The PDK used here is IHP SG13G2 with a modified .lib file: the timing, capacitance and power values were changed, while the .lef, .gds and wire RC files are unchanged. All results below are for the modified .lib, and differ from what the original PDK gives.

## src/rtl/rle_row_decompressor_if.sv

```systemverilog
// rle_row_decompressor_if: compressed-word input, row output and image
// status signals of the RLE row decompressor.
interface rle_row_decompressor_if #(
  parameter int ROW_BITS = 480,
  parameter int WORD_W   = 16
);
  logic                start;
  logic [WORD_W-1:0]   data;
  logic                data_valid;
  logic                data_ready;
  logic [ROW_BITS-1:0] row_out;
  logic                row_valid;
  logic                row_ready;
  logic [15:0]         row_count;
  logic                done;
  logic                overrun;

  modport master (
    output start,
    output data,
    output data_valid,
    output row_ready,
    input  data_ready,
    input  row_out,
    input  row_valid,
    input  row_count,
    input  done,
    input  overrun
  );

  modport slave (
    input  start,
    input  data,
    input  data_valid,
    input  row_ready,
    output data_ready,
    output row_out,
    output row_valid,
    output row_count,
    output done,
    output overrun
  );
endinterface

```

## src/rtl/rle_row_decompressor.sv

```systemverilog
// rle_row_decompressor: expands run-length words into ROW_BITS-wide rows,
// one bit per cycle, and hands each row downstream via valid/ready.
module rle_row_decompressor #(
  parameter int ROW_BITS = 480,
  parameter int NUM_ROWS = 30,
  parameter int WORD_W   = 16
) (
  input logic clk,
  input logic rst,
  rle_row_decompressor_if.slave bus
);
  localparam int IW = $clog2(ROW_BITS);
  localparam int RW = WORD_W - 1;

  localparam logic [2:0] S_IDLE   = 3'd0;
  localparam logic [2:0] S_LOAD   = 3'd1;
  localparam logic [2:0] S_EXPAND = 3'd2;
  localparam logic [2:0] S_EMIT   = 3'd3;
  localparam logic [2:0] S_DONE   = 3'd4;

  logic [2:0]          state;
  logic [RW-1:0]       run;
  logic                val;
  logic [IW-1:0]       bit_idx;
  logic [IW-1:0]       wr_idx;
  logic [ROW_BITS-1:0] row_q;
  logic [15:0]         row_cnt;
  logic                ovr;
  logic                last_bit;
  logic                last_row;
  logic                word_run;

  assign wr_idx   = IW'(ROW_BITS - 1) - bit_idx;
  assign last_bit = bit_idx == IW'(ROW_BITS - 1);
  assign last_row = row_cnt == 16'(NUM_ROWS - 1);
  assign word_run = bus.data[RW-1:0] != '0;

  assign bus.data_ready = state == S_LOAD;
  assign bus.row_valid  = state == S_EMIT;
  assign bus.done       = state == S_DONE;
  assign bus.row_out    = row_q;
  assign bus.row_count  = row_cnt;
  assign bus.overrun    = ovr;

  always_ff @(posedge clk or posedge rst) begin
    if (rst) begin
      state   <= S_IDLE;
      run     <= '0;
      val     <= 1'b0;
      bit_idx <= '0;
      row_q   <= '0;
      row_cnt <= '0;
      ovr     <= 1'b0;
    end else begin
      unique case (1'b1)
        state == S_IDLE,
        state == S_DONE: begin
          if (bus.start) begin
            state   <= S_LOAD;
            bit_idx <= '0;
            row_q   <= '0;
            row_cnt <= '0;
            ovr     <= 1'b0;
          end
        end
        state == S_LOAD: begin
          // zero-length words are consumed without writing any bits
          if (bus.data_valid) begin
            val <= bus.data[WORD_W-1];
            run <= bus.data[RW-1:0];
            if (word_run) state <= S_EXPAND;
          end
        end
        state == S_EXPAND: begin
          row_q[wr_idx] <= val;
          run           <= run - RW'(1);
          if (last_bit) begin
            state <= S_EMIT;
          end else begin
            bit_idx <= bit_idx + IW'(1);
            if (run == RW'(1)) state <= S_LOAD;
          end
        end
        state == S_EMIT: begin
          if (bus.row_ready) begin
            row_cnt <= row_cnt + 16'd1;
            bit_idx <= '0;
            row_q   <= '0;
            if (last_row) begin
              // bits left in the final run have nowhere to go
              state <= S_DONE;
              ovr   <= run != '0;
              run   <= '0;
            end else if (run != '0) begin
              state <= S_EXPAND;
            end else begin
              state <= S_LOAD;
            end
          end
        end
        default: state <= S_IDLE;
      endcase
    end
  end
endmodule

```

## src/flat_wrapper.sv

```systemverilog
// flat-port wrapper written by rule: the top's interface ports become plain ports
module rle_row_decompressor_flat 
#(
  parameter int ROW_BITS = 480,
  parameter int NUM_ROWS = 30,
  parameter int WORD_W   = 16
)
  (clk, rst, bus_start, bus_data, bus_data_valid, bus_row_ready, bus_data_ready, bus_row_out, bus_row_valid, bus_row_count, bus_done, bus_overrun);
  rle_row_decompressor_if #(.ROW_BITS(ROW_BITS), .WORD_W(WORD_W)) bus_i ();
  input logic clk;
  input logic rst;
  input wire logic [$bits(bus_i.start)-1:0] bus_start;
  input wire logic [$bits(bus_i.data)-1:0] bus_data;
  input wire logic [$bits(bus_i.data_valid)-1:0] bus_data_valid;
  input wire logic [$bits(bus_i.row_ready)-1:0] bus_row_ready;
  output wire logic [$bits(bus_i.data_ready)-1:0] bus_data_ready;
  output wire logic [$bits(bus_i.row_out)-1:0] bus_row_out;
  output wire logic [$bits(bus_i.row_valid)-1:0] bus_row_valid;
  output wire logic [$bits(bus_i.row_count)-1:0] bus_row_count;
  output wire logic [$bits(bus_i.done)-1:0] bus_done;
  output wire logic [$bits(bus_i.overrun)-1:0] bus_overrun;
  assign bus_i.start = bus_start;
  assign bus_i.data = bus_data;
  assign bus_i.data_valid = bus_data_valid;
  assign bus_i.row_ready = bus_row_ready;
  assign bus_data_ready = bus_i.data_ready;
  assign bus_row_out = bus_i.row_out;
  assign bus_row_valid = bus_i.row_valid;
  assign bus_row_count = bus_i.row_count;
  assign bus_done = bus_i.done;
  assign bus_overrun = bus_i.overrun;
  rle_row_decompressor #(.ROW_BITS(ROW_BITS), .NUM_ROWS(NUM_ROWS), .WORD_W(WORD_W)) u_core (.clk(clk), .rst(rst), .bus(bus_i));
endmodule
```

## config.mk

```make
export PLATFORM = ihp-sg13g2
export DESIGN_NAME = rle_row_decompressor_flat
export DESIGN_NICKNAME = d
export VERILOG_FILES = /design/src/rtl/rle_row_decompressor_if.sv /design/src/rtl/rle_row_decompressor.sv /design/src/flat_wrapper.sv
export SDC_FILE = /design/constraint.sdc
export NUM_CORES = 1
export LEC_CHECK = 0
export BUFFER_PORTS_ARGS = -buffer_cell sg13g2_buf_2
export CAP_MARGIN = 5
export CORE_ASPECT_RATIO = 1.75
export CORE_MARGIN = 22
export CORE_UTILIZATION = 50
export DETAILED_ROUTE_END_ITERATION = 12
export LIB_FILES = /design/modified/sg13g2_stdcell_typ_1p20V_25C.lib
export PLACE_DENSITY = 0.74
export REMOVE_ABC_BUFFERS = 1
export SETUP_SLACK_MARGIN = 0.5
export SKIP_LAST_GASP = 1
export SYNTH_ARGS = -nofsm -noshare
export SYNTH_HDL_FRONTEND = slang
export SYNTH_SLANG_ARGS = --single-unit
```

## constraint.sdc

```tcl
create_clock -name clk -period 16.5 [get_ports clk]
set_clock_uncertainty 0.05 [all_clocks]
set_input_delay 4.125 -clock clk [delete_from_list [all_inputs] [get_ports clk]]
set_output_delay 4.125 -clock clk [all_outputs]
set_load 0.02 [all_outputs]
```

## ihp-sg13g2_excerpts/config.mk

```make
# Some lines of ihp-sg13g2/config.mk
# A value set with ?= is a default, which the design's own settings replace.
export DONT_USE_CELLS += \
sg13g2_lgcp_1 \
sg13g2_sighold \
sg13g2_slgcp_1 \
sg13g2_dfrbp_2
export IO_PLACER_V ?= Metal2
export IO_PLACER_H ?= Metal3
export CORE_MARGIN ?= 17.5
export PLACE_DENSITY ?= 0.65
export MIN_ROUTING_LAYER    ?= Metal2
export MAX_ROUTING_LAYER    ?= Metal5
```

## ihp-sg13g2_excerpts/tech.lef

```lef
# Some lines of ihp-sg13g2/lef/sg13g2_tech.lef
LAYER Metal1
  TYPE ROUTING ;
  DIRECTION HORIZONTAL ;
  PITCH 0.42 ;
  WIDTH 0.16 ;
END Metal1
LAYER Metal2
  TYPE ROUTING ;
  DIRECTION VERTICAL ;
  PITCH 0.48 ;
  WIDTH 0.20 ;
END Metal2
LAYER Metal3
  TYPE ROUTING ;
  DIRECTION HORIZONTAL ;
  PITCH 0.42 ;
  WIDTH 0.20 ;
END Metal3
LAYER Metal4
  TYPE ROUTING ;
  DIRECTION VERTICAL ;
  PITCH 0.48 ;
  WIDTH 0.20 ;
END Metal4
LAYER Metal5
  TYPE ROUTING ;
  DIRECTION HORIZONTAL ;
  PITCH 0.42 ;
  WIDTH 0.20 ;
END Metal5
# Some lines of ihp-sg13g2/lef/sg13g2_stdcell.lef
SITE CoreSite
  CLASS CORE ;
  SIZE 0.48 BY 3.78 ;
END CoreSite
```

## ihp-sg13g2_excerpts/setRC.tcl

```tcl
# Some lines of ihp-sg13g2/setRC.tcl
# kohm/um and pF/um, for estimates until the routed wires are extracted.
set_layer_rc -layer Metal2 -resistance 2.53519E-03 -capacitance 1.69121E-04
set_layer_rc -layer Metal3 -resistance 1.54329E-03 -capacitance 1.82832E-04
set_layer_rc -layer Metal4 -resistance 6.31424E-04 -capacitance 1.66454E-04
set_layer_rc -layer Metal5 -resistance 6.84051E-04 -capacitance 8.57431E-05
set_wire_rc -signal -resistance 2.07259E-03 -capacitance 1.73072E-04
set_wire_rc -clock -resistance 2.48603E-03 -capacitance 1.44812E-04
```

## ihp-sg13g2_excerpts/modified/cells.lib

```liberty
/* Modified .lib (not the original IHP SG13G2 values) */
/* An excerpt, not the whole library; the values are the modified ones that the flow read. It holds,
   for a selection of cell families, the type with the most instances after synthesis of run 1. It
   also covers part of the worst setup path after synthesis of run 1. Delay tables are given for
   some arcs of that path, cut to the rows and columns near its slews and loads. Of an arc's
   conditions, only those that set its delay on the path are kept. The other tables are samples, cut
   to their first index points. Other cells, attributes and tables are omitted. */
/* /design/modified/sg13g2_stdcell_typ_1p20V_25C.lib (modified) */
library (sg13g2_stdcell_typ_1p20V_25C) {
  delay_model : table_lookup;
  capacitive_load_unit (1,pf);
  leakage_power_unit : "1pW";
  time_unit : "1ns";
  voltage_unit : "1V";
  nom_voltage : 1.2;
  power_lut_template (POWER_7x7ds1) {
    variable_1 : input_transition_time;
    variable_2 : total_output_net_capacitance;
  }
  lu_table_template (TIMING_DELAY_7x7ds1) {
    variable_1 : input_net_transition;
    variable_2 : total_output_net_capacitance;
  }
  power_lut_template (passive_POWER_7x1ds1) {
    variable_1 : input_transition_time;
  }
  cell (sg13g2_a21o_1) {
    area : 12.7008;
    pin (X) {
      direction : "output";
      function : "((A1*A2)+B1)";
      max_capacitance : 0.3;
      timing () {
        related_pin : "A2";
        timing_sense : positive_unate;
        timing_type : combinational;
        when : "!B1";
        cell_fall (TIMING_DELAY_7x7ds1) {
          index_1 ("0.0186, 0.0966");
          index_2 ("0.001, 0.0234, 0.039");
          values ( \
            "0.135747, 0.222795, 0.271638", \
            "0.177935, 0.265872, 0.314631" \
          );
        }
      }
    }
    pin (A1) {
      direction : "input";
      capacitance : 0.00241865;
    }
    pin (A2) {
      direction : "input";
      capacitance : 0.00249853;
    }
    pin (B1) {
      direction : "input";
      capacitance : 0.00234215;
    }
  }
  cell (sg13g2_a21oi_1) {
    area : 9.072;
    cell_leakage_power : 48.0803;
    pin (Y) {
      direction : "output";
      function : "!((A1*A2)+B1)";
      max_capacitance : 0.3;
    }
    pin (A1) {
      direction : "input";
      capacitance : 0.00268239;
    }
    pin (A2) {
      direction : "input";
      capacitance : 0.00271405;
    }
    pin (B1) {
      direction : "input";
      capacitance : 0.00256168;
    }
  }
  cell (sg13g2_and2_1) {
    area : 9.072;
    cell_leakage_power : 77.0616;
    pin (X) {
      direction : "output";
      function : "(A*B)";
      max_capacitance : 0.3;
      timing () {
        related_pin : "A";
        timing_sense : positive_unate;
        timing_type : combinational;
        cell_rise (TIMING_DELAY_7x7ds1) {
          index_1 ("0.0186, 0.0966");
          index_2 ("0.001, 0.0234, 0.039");
          values ( \
            "0.0755791, 0.153993, 0.203815", \
            "0.112275, 0.191799, 0.241534" \
          );
        }
      }
      internal_power () {
        related_pin : "B";
        rise_power (POWER_7x7ds1) {
          index_1 ("0.0186, 0.0966, 0.174");
          index_2 ("0.001, 0.0234, 0.039");
          values ( \
            "0.00707219, 0.00743644, 0.00743857", \
            "0.00684907, 0.00717514, 0.00726232", \
            "0.00680842, 0.00708023, 0.00711169" \
          );
        }
      }
    }
    pin (A) {
      direction : "input";
      capacitance : 0.00221203;
    }
    pin (B) {
      direction : "input";
      capacitance : 0.00220642;
    }
  }
  cell (sg13g2_buf_2) {
    area : 9.072;
    cell_leakage_power : 125.266;
    pin (X) {
      direction : "output";
      function : "A";
      max_capacitance : 0.6;
    }
    pin (A) {
      direction : "input";
      capacitance : 0.0024883;
    }
  }
  cell (sg13g2_buf_4) {
    area : 14.5152;
    pin (X) {
      direction : "output";
      function : "A";
      max_capacitance : 1.2;
      timing () {
        related_pin : "A";
        timing_sense : positive_unate;
        timing_type : combinational;
        cell_fall (TIMING_DELAY_7x7ds1) {
          index_1 ("0.0186, 0.0966");
          index_2 ("0.001, 0.0936");
          values ( \
            "0.0555757, 0.112715", \
            "0.0888621, 0.146899" \
          );
        }
      }
    }
    pin (A) {
      direction : "input";
      capacitance : 0.00351704;
    }
  }
  cell (sg13g2_dfrbpq_1) {
    area : 48.9888;
    cell_leakage_power : 219.522;
    pin (Q) {
      direction : "output";
      function : "IQ";
      max_capacitance : 0.3;
      timing () {
        related_pin : "CLK";
        timing_sense : non_unate;
        timing_type : rising_edge;
        cell_rise (TIMING_DELAY_7x7ds1) {
          index_1 ("0.0186, 0.0966");
          index_2 ("0.001, 0.0234, 0.039");
          values ( \
            "0.200079, 0.283592, 0.339036", \
            "0.24817, 0.332419, 0.388012" \
          );
        }
      }
    }
    pin (CLK) {
      direction : "input";
      capacitance : 0.00235423;
      internal_power () {
        rise_power (passive_POWER_7x1ds1) {
          index_1 ("0.0186, 0.0966");
          values ( \
            "0.0082851, 0.00799537" \
          );
        }
      }
    }
    pin (D) {
      direction : "input";
      capacitance : 0.00120668;
    }
    pin (RESET_B) {
      direction : "input";
      capacitance : 0.00432366;
    }
    ff (IQ,IQN) {
      clear : "RESET_B'";
      clocked_on : "CLK";
      next_state : "D";
    }
  }
  cell (sg13g2_inv_1) {
    area : 5.4432;
    cell_leakage_power : 27.0914;
    pin (Y) {
      direction : "output";
      function : "!(A)";
      max_capacitance : 0.3;
      timing () {
        related_pin : "A";
        timing_sense : negative_unate;
        timing_type : combinational;
        cell_rise (TIMING_DELAY_7x7ds1) {
          index_1 ("0.0186, 0.0966, 0.174");
          index_2 ("0.001, 0.0234");
          values ( \
            "0.0189195, 0.0781051", \
            "0.0366467, 0.117189", \
            "0.0455026, 0.148148" \
          );
        }
      }
    }
    pin (A) {
      direction : "input";
      capacitance : 0.00272408;
    }
  }
  cell (sg13g2_mux2_1) {
    area : 18.144;
    cell_leakage_power : 93.6088;
    pin (X) {
      direction : "output";
      function : "(!S*A0)+(S*A1)";
      max_capacitance : 0.3;
      timing () {
        related_pin : "S";
        timing_sense : negative_unate;
        timing_type : combinational;
        when : "(A0 * !A1)";
        cell_fall (TIMING_DELAY_7x7ds1) {
          index_1 ("0.0186, 0.0966, 0.174");
          index_2 ("0.001, 0.0234");
          values ( \
            "0.164942, 0.243574", \
            "0.20467, 0.283216", \
            "0.229987, 0.308392" \
          );
        }
      }
      internal_power () {
        related_pin : "S";
        rise_power (POWER_7x7ds1) {
          index_1 ("0.0186, 0.0966");
          index_2 ("0.001, 0.0234");
          values ( \
            "0.0102568, 0.0106868", \
            "0.0101535, 0.0105618" \
          );
        }
      }
    }
    pin (A0) {
      direction : "input";
      capacitance : 0.00280836;
    }
    pin (A1) {
      direction : "input";
      capacitance : 0.00291346;
    }
    pin (S) {
      direction : "input";
      capacitance : 0.00510081;
    }
  }
  cell (sg13g2_nand2b_2) {
    area : 14.5152;
    pin (Y) {
      direction : "output";
      function : "!(!A_N*B)";
      max_capacitance : 0.6;
      timing () {
        related_pin : "B";
        timing_sense : negative_unate;
        timing_type : combinational;
        cell_fall (TIMING_DELAY_7x7ds1) {
          index_1 ("0.0186, 0.0966");
          index_2 ("0.001, 0.0468, 0.078");
          values ( \
            "0.0280464, 0.131678, 0.199734", \
            "0.0495194, 0.173784, 0.242608" \
          );
        }
      }
    }
    pin (A_N) {
      direction : "input";
      capacitance : 0.00259562;
    }
    pin (B) {
      direction : "input";
      capacitance : 0.00662648;
    }
  }
  cell (sg13g2_nand3_1) {
    area : 9.072;
    cell_leakage_power : 37.4895;
    pin (Y) {
      direction : "output";
      function : "!(A*B*C)";
      max_capacitance : 0.3;
    }
    pin (A) {
      direction : "input";
      capacitance : 0.00339813;
    }
    pin (B) {
      direction : "input";
      capacitance : 0.0035512;
    }
    pin (C) {
      direction : "input";
      capacitance : 0.00351542;
    }
  }
  cell (sg13g2_nor3_1) {
    area : 9.072;
    cell_leakage_power : 39.9353;
    pin (Y) {
      direction : "output";
      function : "!(A+B+C)";
      max_capacitance : 0.3;
      timing () {
        related_pin : "A";
        timing_sense : negative_unate;
        timing_type : combinational;
        cell_rise (TIMING_DELAY_7x7ds1) {
          index_1 ("0.0186, 0.0966");
          index_2 ("0.001, 0.0234, 0.039");
          values ( \
            "0.0606456, 0.217726, 0.325592", \
            "0.0808486, 0.239357, 0.347562" \
          );
        }
      }
    }
    pin (A) {
      direction : "input";
      capacitance : 0.00331208;
    }
    pin (B) {
      direction : "input";
      capacitance : 0.00332449;
    }
    pin (C) {
      direction : "input";
      capacitance : 0.00318864;
    }
  }
  cell (sg13g2_o21ai_1) {
    area : 9.072;
    cell_leakage_power : 48.1232;
    pin (Y) {
      direction : "output";
      function : "!((A1+A2)*B1)";
      max_capacitance : 0.3;
      timing () {
        related_pin : "A1";
        timing_sense : negative_unate;
        timing_type : combinational;
        cell_rise (TIMING_DELAY_7x7ds1) {
          index_1 ("0.0186, 0.0966, 0.174");
          index_2 ("0.001, 0.0234");
          values ( \
            "0.0675099, 0.225863", \
            "0.0963018, 0.258592", \
            "0.115023, 0.286603" \
          );
        }
      }
    }
    pin (A1) {
      direction : "input";
      capacitance : 0.00313554;
    }
    pin (A2) {
      direction : "input";
      capacitance : 0.00310676;
    }
    pin (B1) {
      direction : "input";
      capacitance : 0.00298496;
    }
  }
  cell (sg13g2_or2_1) {
    area : 9.072;
    cell_leakage_power : 73.5328;
    pin (X) {
      direction : "output";
      function : "(A+B)";
      max_capacitance : 0.3;
      timing () {
        related_pin : "A";
        timing_sense : positive_unate;
        timing_type : combinational;
        cell_rise (TIMING_DELAY_7x7ds1) {
          index_1 ("0.0186, 0.0966");
          index_2 ("0.001, 0.0234, 0.039");
          values ( \
            "0.0597487, 0.129681, 0.17572", \
            "0.0991422, 0.16963, 0.215725" \
          );
        }
      }
    }
    pin (A) {
      direction : "input";
      capacitance : 0.00237;
    }
    pin (B) {
      direction : "input";
      capacitance : 0.00220524;
    }
  }
  cell (sg13g2_xnor2_1) {
    area : 14.5152;
    cell_leakage_power : 111.017;
    pin (Y) {
      direction : "output";
      function : "!(A^B)";
      max_capacitance : 0.3;
      timing () {
        related_pin : "A";
        timing_sense : non_unate;
        timing_type : combinational;
        cell_rise (TIMING_DELAY_7x7ds1) {
          index_1 ("0.0186, 0.0966, 0.174");
          index_2 ("0.001, 0.0234, 0.039");
          values ( \
            "0.0451488, 0.154724, 0.229368", \
            "0.0680084, 0.181424, 0.25637", \
            "0.0822092, 0.204485, 0.280078" \
          );
        }
      }
    }
    pin (A) {
      direction : "input";
      capacitance : 0.00550935;
    }
    pin (B) {
      direction : "input";
      capacitance : 0.00498654;
    }
  }
}
```

Results with the modified .lib:
# [Word-level counts from Yosys, hierarchy flattened]
# Index checks and enable logic that the tools add are counted.
# W data, S select, Z words.
[classes] n_mux=30 reduce_logical=15 n_addsub=4 magnitude_cmp=2 n_eq_ne=14
[ops] operator="$pmux W480 S3" n=1
[ops] operator="$mux W480" n=2
[ops] operator="$bwmux W480" n=1
[ops] operator="$mux W15" n=3
[ops] operator="$pmux W15 S3" n=1
[ops] operator="$mux W16" n=2
[ops] operator="$pmux W16 S2" n=1
[ops] operator="$reduce_bool A15 Y1" n=2
[ops] operator="$mux W9" n=3
[ops] operator="$pmux W9 S3" n=1
[ops] operator="$mux W3" n=7
[ops] operator="$add A16 B1 Y16 const B" n=1
[ops] operator="$eq A16 B5 Y1 const B" n=1
[ops] operator="$eq A15 B1 Y1 const B" n=1
[ops] operator="$sub A15 B1 Y15 const B" n=1
[ops] operator="$pmux W3 S4" n=1
[ops] operator="$reduce_and A4 Y1" n=3
[ops] operator="$lt A9 B10 Y1 const B" n=1
[ops] operator="$add A9 B1 Y9 const B" n=1
[ops] operator="$demux W1 S9" n=1
[ops] operator="$eq A9 B9 Y1 const B" n=1
[ops] operator="$ge A9 B1 Y1 const B" n=1
[ops] operator="$sub A9 B9 Y9 const A" n=1
[ops] operator="$ne A2 B2 Y1 const B" n=4
[ops] operator="16 further kinds" n=23
[word_totals] regBits=525 word_cells=72 input_bits=21 out_inout_bits=500

# [Logic depth before layout (Yosys ltp)]
# Gate-level depths: netlist of run 1.
[depth] depth_word=7 mapped_depth=11 mapped_depth_nobuf=5

# [Worst setup path after synthesis of run 1]
# OpenSTA, ideal clock, no wires.
[synth_path] kind="in2reg" from="input bus_start" to="register u_core.row_q[184], in the netlist u_core.bus.row_out[184]" t_arrival_ps=5083 path_slack_ps=11208 stages=9 setup_time_ps=159 cell_sequence="buf_2 -> nand2b_2 -> a21o_1 -> buf_4 -> a21o_1 -> buf_2 -> buf_4 -> nor3_1 -> mux2_1"
[synth_between] elab_chain_len=2
[synth_rtl] element="start, declared" line="flat_wrapper.sv:12" source="input wire logic [$bits(bus_i.start)-1:0] bus_start;"
[synth_rtl] element="$ne A2 B2 Y1 (no line)"
[synth_rtl] element="$reduce_and A3 Y1 (no line)"
[synth_rtl] element="end signal, assigned by index" line="rle_row_decompressor.sv:75" source="row_q[wr_idx] <= val;"
[synth_rtl] element="end, declared" line="rle_row_decompressor.sv:26" source="logic [ROW_BITS-1:0] row_q;"
# No other way between the ends.
# A chain may end at the register's enable or synchronous reset.

# [Final worst setup path of run 1]
[layout_path] from="input bus_start" to="register u_core.row_q[478], in the netlist u_core.bus.row_out[478]"
# Same word-level chain as after synthesis.

# [The excerpt's cells in the synthesized netlist of run 1]
[synth_cells_by_type] lib_cell="dfrbpq_1" n=525 total_area_um2=25719.1
[synth_cells_by_type] lib_cell="and2_1" n=441 total_area_um2=4000.8
[synth_cells_by_type] lib_cell="mux2_1" n=433 total_area_um2=7856.4
[synth_cells_by_type] lib_cell="nand3_1" n=280 total_area_um2=2540.2
[synth_cells_by_type] lib_cell="buf_2" n=183 total_area_um2=1660.2
[synth_cells_by_type] lib_cell="nor3_1" n=162 total_area_um2=1469.7
[synth_cells_by_type] lib_cell="o21ai_1" n=113 total_area_um2=1025.1
[synth_cells_by_type] lib_cell="buf_4" n=27 total_area_um2=391.9
[synth_cells_by_type] lib_cell="or2_1" n=25 total_area_um2=226.8
[synth_cells_by_type] lib_cell="a21oi_1" n=23 total_area_um2=208.7
[synth_cells_by_type] lib_cell="inv_1" n=17 total_area_um2=92.5
[synth_cells_by_type] lib_cell="a21o_1" n=15 total_area_um2=190.5
[synth_cells_by_type] lib_cell="xnor2_1" n=4 total_area_um2=58.1
[synth_cells_by_type] lib_cell="nand2b_2" n=2 total_area_um2=29.0
[synth_cells_by_type] lib_cell="other types (21)" n=512 total_area_um2=5045.0
[synth_cells_by_type] lib_cell="all cells" n=2762 total_area_um2=50513.9

# [Worst setup path after synthesis of run 1, arc by arc]
# OpenSTA, ideal clock, no wires.
[synth_path_start] kind="in2reg" port_arrival_ns=4.1250
[synth_arcs] lib_cell="buf_2" pins="A -> X" edge_in_out="rise -> rise" input_transition_ns=0.0000 fanout=4 load_cap_pF=0.0153 cell_delay_ns=0.0614
[synth_arcs] lib_cell="nand2b_2" pins="B -> Y" edge_in_out="rise -> fall" input_transition_ns=0.0375 fanout=4 load_cap_pF=0.0109 cell_delay_ns=0.0568
[synth_arcs] lib_cell="a21o_1" pins="A2 -> X" edge_in_out="fall -> fall" input_transition_ns=0.0492 fanout=1 load_cap_pF=0.0034 cell_delay_ns=0.1615
[synth_arcs] lib_cell="buf_4" pins="A -> X" edge_in_out="fall -> fall" input_transition_ns=0.0389 fanout=7 load_cap_pF=0.0243 cell_delay_ns=0.0787
[synth_arcs] lib_cell="a21o_1" pins="A2 -> X" edge_in_out="fall -> fall" input_transition_ns=0.0302 fanout=1 load_cap_pF=0.0024 cell_delay_ns=0.1477
[synth_arcs] lib_cell="buf_2" pins="A -> X" edge_in_out="fall -> fall" input_transition_ns=0.0358 fanout=4 load_cap_pF=0.0134 cell_delay_ns=0.0764
[synth_arcs] lib_cell="buf_4" pins="A -> X" edge_in_out="fall -> fall" input_transition_ns=0.0305 fanout=10 load_cap_pF=0.0336 cell_delay_ns=0.0808
[synth_arcs] lib_cell="nor3_1" pins="A -> Y" edge_in_out="fall -> rise" input_transition_ns=0.0359 fanout=1 load_cap_pF=0.0052 cell_delay_ns=0.0943
[synth_arcs] lib_cell="mux2_1" pins="S -> X" edge_in_out="rise -> fall" input_transition_ns=0.0866 fanout=1 load_cap_pF=0.0012 cell_delay_ns=0.2004
[synth_capture] t_arrival_ns=5.0829 required_time_ns=16.2911 path_slack_ns=11.2082

Results with the modified .lib:
==> results of run 1 <==
## layout make-up
cell class / instances / area, um^2
Fill cell: 5144 / 42000
Inverter: 17 / 92.5
Clock buffer: 98 / 4420
Timing Repair Buffer: 952 / 7850
Sequential cell: 525 / 25700
Antenna cell: 1 / 5.44
Multi-Input combinational cell: 1857 / 20700
## layer usage
metal   vias up  part of all wire [%]  GRT usage [%]
Metal5        -                 0.072              0
Metal1    11100                     -              -
Metal4       17                   4.9          0.619
Metal2    11200                    51           32.0
Metal3      870                    44           19.6
## worst max-delay path: stages
cell,delay [ns]
buf_2,0.08
nand2b_2,0.08
a21o_1,0.28
a21oi_2,0.44
buf_1,0.35
buf_1,0.25
buf_1,0.19
buf_1,0.18
buf_1,0.18
nand3_1,0.13
mux2_1,0.19
## worst min path at each step
stage,startpoint,to,depth (start not counted)
finish,u_core.bus.overrun$_DFFE_PP0P_,u_core.bus.overrun$_DFFE_PP0P_,2
global route,u_core.bus.overrun$_DFFE_PP0P_,u_core.bus.overrun$_DFFE_PP0P_,2
CTS,u_core.bus.overrun$_DFFE_PP0P_,u_core.bus.overrun$_DFFE_PP0P_,2
detailed placement,u_core.bus.overrun$_DFFE_PP0P_,u_core.bus.overrun$_DFFE_PP0P_,2
global placement,u_core.bus.overrun$_DFFE_PP0P_,u_core.bus.overrun$_DFFE_PP0P_,2
floorplan,u_core.val$_DFFE_PP0P_,u_core.bus.row_out[0]$_DFFE_PP0P_,2
## cell families after synthesis
| logic type | Yosys count | share of synthesized area (%) |
|---|---|---|
| compound gates | 177 | 3.41 |
| xor+xnor | 6 | 0.172 |
| buf+inv | 380 | 8.20 |
| flops | 525 | 50.9 |
| mux | 433 | 15.6 |
| simple gates | 1241 | 21.8 |
## power by group through the flow
stage / combinational, W / sequential (W) / clock, W
2_1_floorplan: 0.000279 / 0.00138 / 0
3_3_place_gp: 0.000559 / 0.00135 / 0
3_5_place_dp: 0.000576 / 0.00135 / 0
4_1_cts: 0.000580 / 0.00134 / 0.00122
5_1_grt: 0.000645 / 0.00134 / 0.00127
6_report: 0.000589 / 0.00134 / 0.00122
## placed cells by master, fill, tap and decap left out, types with 5 or more instances in the layout
cell        n
a21o_1     15
a21oi_1    23
a22oi_1    22
and2_1    441
and4_1      5
buf_1     432
buf_16     97
buf_2     520
dfrbpq_1  525
inv_1      17
mux2_1    433
nand2_1   107
nand2b_1   11
nand3_1   280
nand4_1    12
nor2_1    158
nor3_1    162
nor4_1     11
o21ai_1   113
or2_1      25
or4_1       6
## sequential cells by signal, summed over array words and instances, names as in the netlist
signal,cells
u_core.bus.overrun,1
u_core.state,3
u_core.bit_idx,9
u_core.run,15
u_core.bus.row_out,480
u_core.bus.row_count,16
u_core.val,1
## stage by stage
step | setup slack, ns | cell area (um^2) | power, W
2_1_floorplan | 4.84 | 46500 | 0.00166
3_3_place_gp | 9.88 | 54300 | 0.00191
3_5_place_dp | 9.78 | 54300 | 0.00193
4_1_cts | 10.11 | 58700 | 0.00315
5_1_grt | 9.97 | 58700 | 0.00326
6_report | 10.08 | 58700 | 0.00315
==> out/results.tsv, run 1 <==
metric	value	unit
avgSynthCellArea	18.3	um^2
cts-resized-gates	0	
pwr-share-seq	42.6	%
vias	23200	
drive_gt1_share	18.2	%
r2r_slack	13.49	ns
setup_tns	0	ns
hold_viol	0	
reg2reg_to	u_core.bus.row_out[478]$_DFFE_PP0P_	
drt.antenna.violating_nets	0	
final_cells	3450	
timing.rr.start	u_core.state[1]$_DFFE_PP0P_	
portBuffers	520	
cts_root_buffer	buf_16	
endpoint_kind	register	
cts_buffers	83	
drc	0	
rows	111	
whs	0.299	ns
rsz0062_at_grt	false	
worstSetupEndpoint	u_core.bus.row_out[478]$_DFFE_PP0P_	
dp.cells	3351	
max_freq	156	MHz
final_max_slew_viol_count	0	
outcome	complete, but fails checks	
track_usage	12.7	%
initialDrtViolationCount	1873	
fanout_violations	2	
synth_common_cells	dfrbpq_1 (525), and2_1 (441), mux2_1 (433)	
yosysWarnings	1	
first_pass_iters	5	
netlist_area	0.0505	mm^2
synth.distinct_cells	35	
setup_viol_count_final	0	
grt_pass1_wl	192000	um
die_x	284	um
grt_max_degree	17	
drt-total-wl	133000	um
netlist.area_leader.share	50.9	%
drt-metal2-wl	67600	um
synth_seq_cells	525	
crit_type	primary input to register	
post_drt_wl_per_cell	38.5	um
crit_start	bus_start	
htreeDepth	4	
grt-ovfl-total	0	
slew_headroom	67.2	%
min_period_over_period	38.9	%
insertion_delay	0.28	ns
nWellTaps	0	
area_growth	16.3	%
gp_congestion	0.603	
p_leak	1310	nW
required	16.57	ns
fin_crit	6.42	ns
yosysSeqAreaShare	50.9	%
hold_path_class	register to register	
hold_buffers	0	
cts_buffer_depth	3	
clk_pin_slew	0.02	ns
postLayoutCoreUtil	58.3	%
worst_pin_slew	0.823	ns
worstRegToRegCells	11	
wl_metal3	58500	um
maxCapViolCount	0	
yosysTopAreaCell	dfrbpq_1	
crit_arrival	6.49	ns
cp_max_fo	9	
power_density	53.7	mW/mm^2
dieArea	0.132	mm^2
avgViaCountPerCell	6.71	
syn-instance-count	2762	
io_pins	521	
ys.flop_type	dfrbpq_1	
p_sw_share	27.3	%
post-cts-setup-buffer-count	0	
combPwrFrac	18.7	%
synth_area_leaders	dfrbpq_1 (51%), mux2_1 (16%), and2_1 (7.9%)	
cts.sinks	525	
synth_most_common_cell	dfrbpq_1	
internal_power	0.00229	W
startpoint_type	primary input	
routed-wl-metal4	6510	um
antenna_found_initial	0	
clkPwrFrac	38.8	%
peakVddDrop	0.928	mV
p_switching	0.000861	W
cts_tree	done	
grt_pass1_vias	23300	
violations	fanout limit	
die_h	464	um
initial_utilization	50.2	%
dp_hpwl	105000	um
fin_nets	3457	
core	0.101	mm^2
Note: power is estimated with default switching activity, not from simulation.
==> run 2: changes to the inputs <==
--- a/config.mk
+++ b/config.mk
@@ -5,6 +5,7 @@
 export SDC_FILE = /design/constraint.sdc
 export NUM_CORES = 1
 export LEC_CHECK = 0
+export ABC_AREA = 1
 export BUFFER_PORTS_ARGS = -buffer_cell sg13g2_buf_2
 export CAP_MARGIN = 5
 export CORE_ASPECT_RATIO = 1.75
@@ -12,7 +13,7 @@
 export CORE_UTILIZATION = 50
 export DETAILED_ROUTE_END_ITERATION = 12
 export LIB_FILES = /design/modified/sg13g2_stdcell_typ_1p20V_25C.lib
-export PLACE_DENSITY = 0.74
+export PLACE_DENSITY = 0.77
 export REMOVE_ABC_BUFFERS = 1
 export SETUP_SLACK_MARGIN = 0.5
 export SKIP_LAST_GASP = 1
==> constraint.sdc (replaced) <==
create_clock -name clk -period 5.8 [get_ports clk]
set_clock_uncertainty 0.05 [all_clocks]
set_input_delay 1.45 -clock clk [delete_from_list [all_inputs] [get_ports clk]]
set_output_delay 1.45 -clock clk [all_outputs]
set_load 0.02 [all_outputs]
Results with the modified .lib:
==> run 2 against run 1 <==
Compared with the run above: the flow still finishes with violations (fanout limit); worst hold slack gained 0.0075 ns; total power increased to 2.8 times the previous value; register-to-register slack worse by 11 ns; combinational power rose to 2.8 times the previous value; first-iteration DRC count fell by 14%; flip-flop and latch count unchanged; synthesized cell count grew 15%; critical path depth grew 4; die area down 5.0%; global-route usage is 0.18 points higher; critical path type unchanged; critical endpoint is now u_core.bus.row_out[219]$_DFFE_PP0P_; largest cell class unchanged; highest routed layer unchanged.
==> out/results.tsv, run 2 <==
metric	value	unit
netlist_area	0.0476	mm^2
path_cells	buf_2, nor2_1, nor2_2, nand2b_2, nor2_1, buf_1, buf_1, buf_1, buf_1, buf_1, buf_1, buf_1, nor3_1, a21oi_1, inv_1	
hold_buffers	0	
maxCapViolCount	0	
antenna_found_initial	0	
p_leak	1170	nW
fillCellCount	5017	
synth_comb_area_leader	simple AND/OR/NAND/NOR gates	
p_switching	0.00239	W
crit_type	primary input to register	
whs	0.306	ns
internal_power	0.00652	W
fanout_violations	1	
post_drt_wl_per_cell	32.4	um
largest_reg_flops	480	
vias	24300	
final_max_slew_viol_count	0	
routed-wl-metal4	8220	um
layout_common_cells	a21oi_1 (726), inv_1 (615), nor2_1 (583)	
worst_pin_slew	0.439	ns
clk_pin_slew	0.02	ns
violations	fanout limit	
nWellTaps	0	
worstRegToRegCells	16	
yosysSeqAreaShare	54.0	%
netlist.area_leader.share	54.0	%
endpoint_kind	register	
synth_common_cells	a21oi_1 (726), inv_1 (615), nor2_1 (583)	
first_pass_iters	5	
synth_xor_area_share	0.244	%
dp.cells	3833	
final_design_area_no_fill	0.0563	mm^2
cp_slowest_stage_delay	0.19	ns
maxUsedRoutingLayer	Metal5	
synth_area_leaders	dfrbpq_1 (54%), a21oi_1 (14%), nor2_1 (8.9%)	
power_density	158	mW/mm^2
setup_tns	0	ns
cts_buffer_depth	3	
required	5.88	ns
portBuffers	520	
grt_pass1_wl	184000	um
synth.distinct_cells	29	
yosysTopAreaCell	dfrbpq_1	
p_sw_share	26.9	%
io_pins	521	
cp_max_fo	8	
setup_viol_count_final	0	
rows	107	
postLayoutCoreUtil	59.8	%
track_usage	12.9	%
htreeDepth	4	
dieArea	0.125	mm^2
wl_metal3	54200	um
crit_family	buffers and inverters	
crit_buf_inv	9	
cts_tree	done	
gp_congestion	0.596	
cts.sinks	525	
hold_path_class	register to register	
yosysWarnings	1	
fin_nets	3939	
avgSynthCellArea	15.0	um^2
syn-instance-count	3176	
final_cells	3931	
outcome	complete, but fails checks	
die_h	452	um
synth_simple_gate_area_share	16.6	%
grt_max_degree	17	
hold_viol	0	
synth_most_common_cell	a21oi_1	
fin_crit	3.14	ns
n_antenna_cell	0	
crit_arrival	3.23	ns
cts_root_buffer	buf_16	
grt_pass1_vias	23100	
combPwrFrac	18.2	%
dp_hpwl	100000	um
cp_common_cell	buf_1	
startpoint_type	primary input	
cts-resized-gates	0	
drive_gt1_share	17.2	%
min_period_over_period	54.2	%
placed_area	0.0519	mm^2
crit_cells	15	
synth_seq_cells	525	
die_x	277	um
ys.flop_type	dfrbpq_1	
drt-metal2-wl	65000	um
grt-ovfl-total	0	
clkPwrFrac	38.9	%
hold_depth	2	
initialDrtViolationCount	1616	
synth_compound_area_share	14.9	%
cp_slowest_cell	buf_1	
drt.antenna.violating_nets	0	
post-cts-setup-buffer-count	0	
final_common_cell	a21oi_1	
core	0.0942	mm^2
cts_buffers	83	
avgViaCountPerCell	6.18	
peakVddDrop	4.01	mV
area_growth	18.1	%
pwr-share-seq	42.9	%
insertion_delay	0.28	ns
max_freq	318	MHz
slew_headroom	82.5	%
initial_utilization	50.6	%
drc	0	
drt-total-wl	128000	um
rsz0062_at_grt	false	
synth_mux_area_share	0	%
run 2: layout make-up:
type / instances / area, um^2 / share of cell area (%)
Clock buffer: 98 / 4420 / 7.86
Inverter: 639 / 3540 / 6.29
Multi-Input combinational cell: 1768 / 15100 / 26.9
Sequential cell: 525 / 25700 / 45.7
Timing Repair Buffer: 901 / 7480 / 13.3
run 2: path summary, 6_finish.rpt:
kind / from / endpoint / slack (ns)
max: bus_start / u_core.bus.row_out[219]$_DFFE_PP0P_ / 2.66
min reg2reg: u_core.run[3]$_DFFE_PP0P_ / u_core.run[3]$_DFFE_PP0P_ / 0.31
max in group asynchronous: rst / u_core.bus.row_out[348]$_DFFE_PP0P_ / 2.88
min: u_core.run[3]$_DFFE_PP0P_ / u_core.run[3]$_DFFE_PP0P_ / 0.31
max reg2reg: u_core.state[1]$_DFFE_PP0P_ / u_core.bus.row_out[267]$_DFFE_PP0P_ / 2.97
min in group asynchronous: rst / u_core.bus.row_out[253]$_DFFE_PP0P_ / 1.67
run 2: per-stage QoR:
stage | setup slack (ns) | total power (W)
detailed placement | 2.41 | 0.00544
finish | 2.66 | 0.00891
global route | 2.60 | 0.00921
floorplan | -3.86 | 0.00470
CTS | 2.73 | 0.00889
global placement | 2.49 | 0.00543
run 2: cells by family (layout without fill, tap and decap cells):
family / count (synthesis) / after routing
xor+xnor: 8 / 8
buf+inv: 883 / 1638
flops: 525 / 525
compound gates: 778 / 778
simple gates: 982 / 982
run 2: per-layer routing:
metal | global-route usage, % | up-vias
Metal4 | 1.16 | 11
Metal5 | 0 | -
Metal1 | - | 11900
Metal2 | 33.1 | 11500
Metal3 | 19.0 | 919
run 2: power by group through the flow:
stage          clock network [W]  registers, W  logic, W
6_report                 0.00347       0.00382   0.00162
4_1_cts                  0.00347       0.00382   0.00160
3_5_place_dp                   0       0.00385   0.00160
3_3_place_gp                   0       0.00385   0.00158
5_1_grt                  0.00360       0.00383   0.00178
2_1_floorplan                  0       0.00392  0.000779
run 2: worst min-delay path: cells and delay by family, from the launching register on:
family / cells / cell delay, ns
flops: 1 / 0.22
simple gates: 1 / 0.05
compound gates: 1 / 0.04
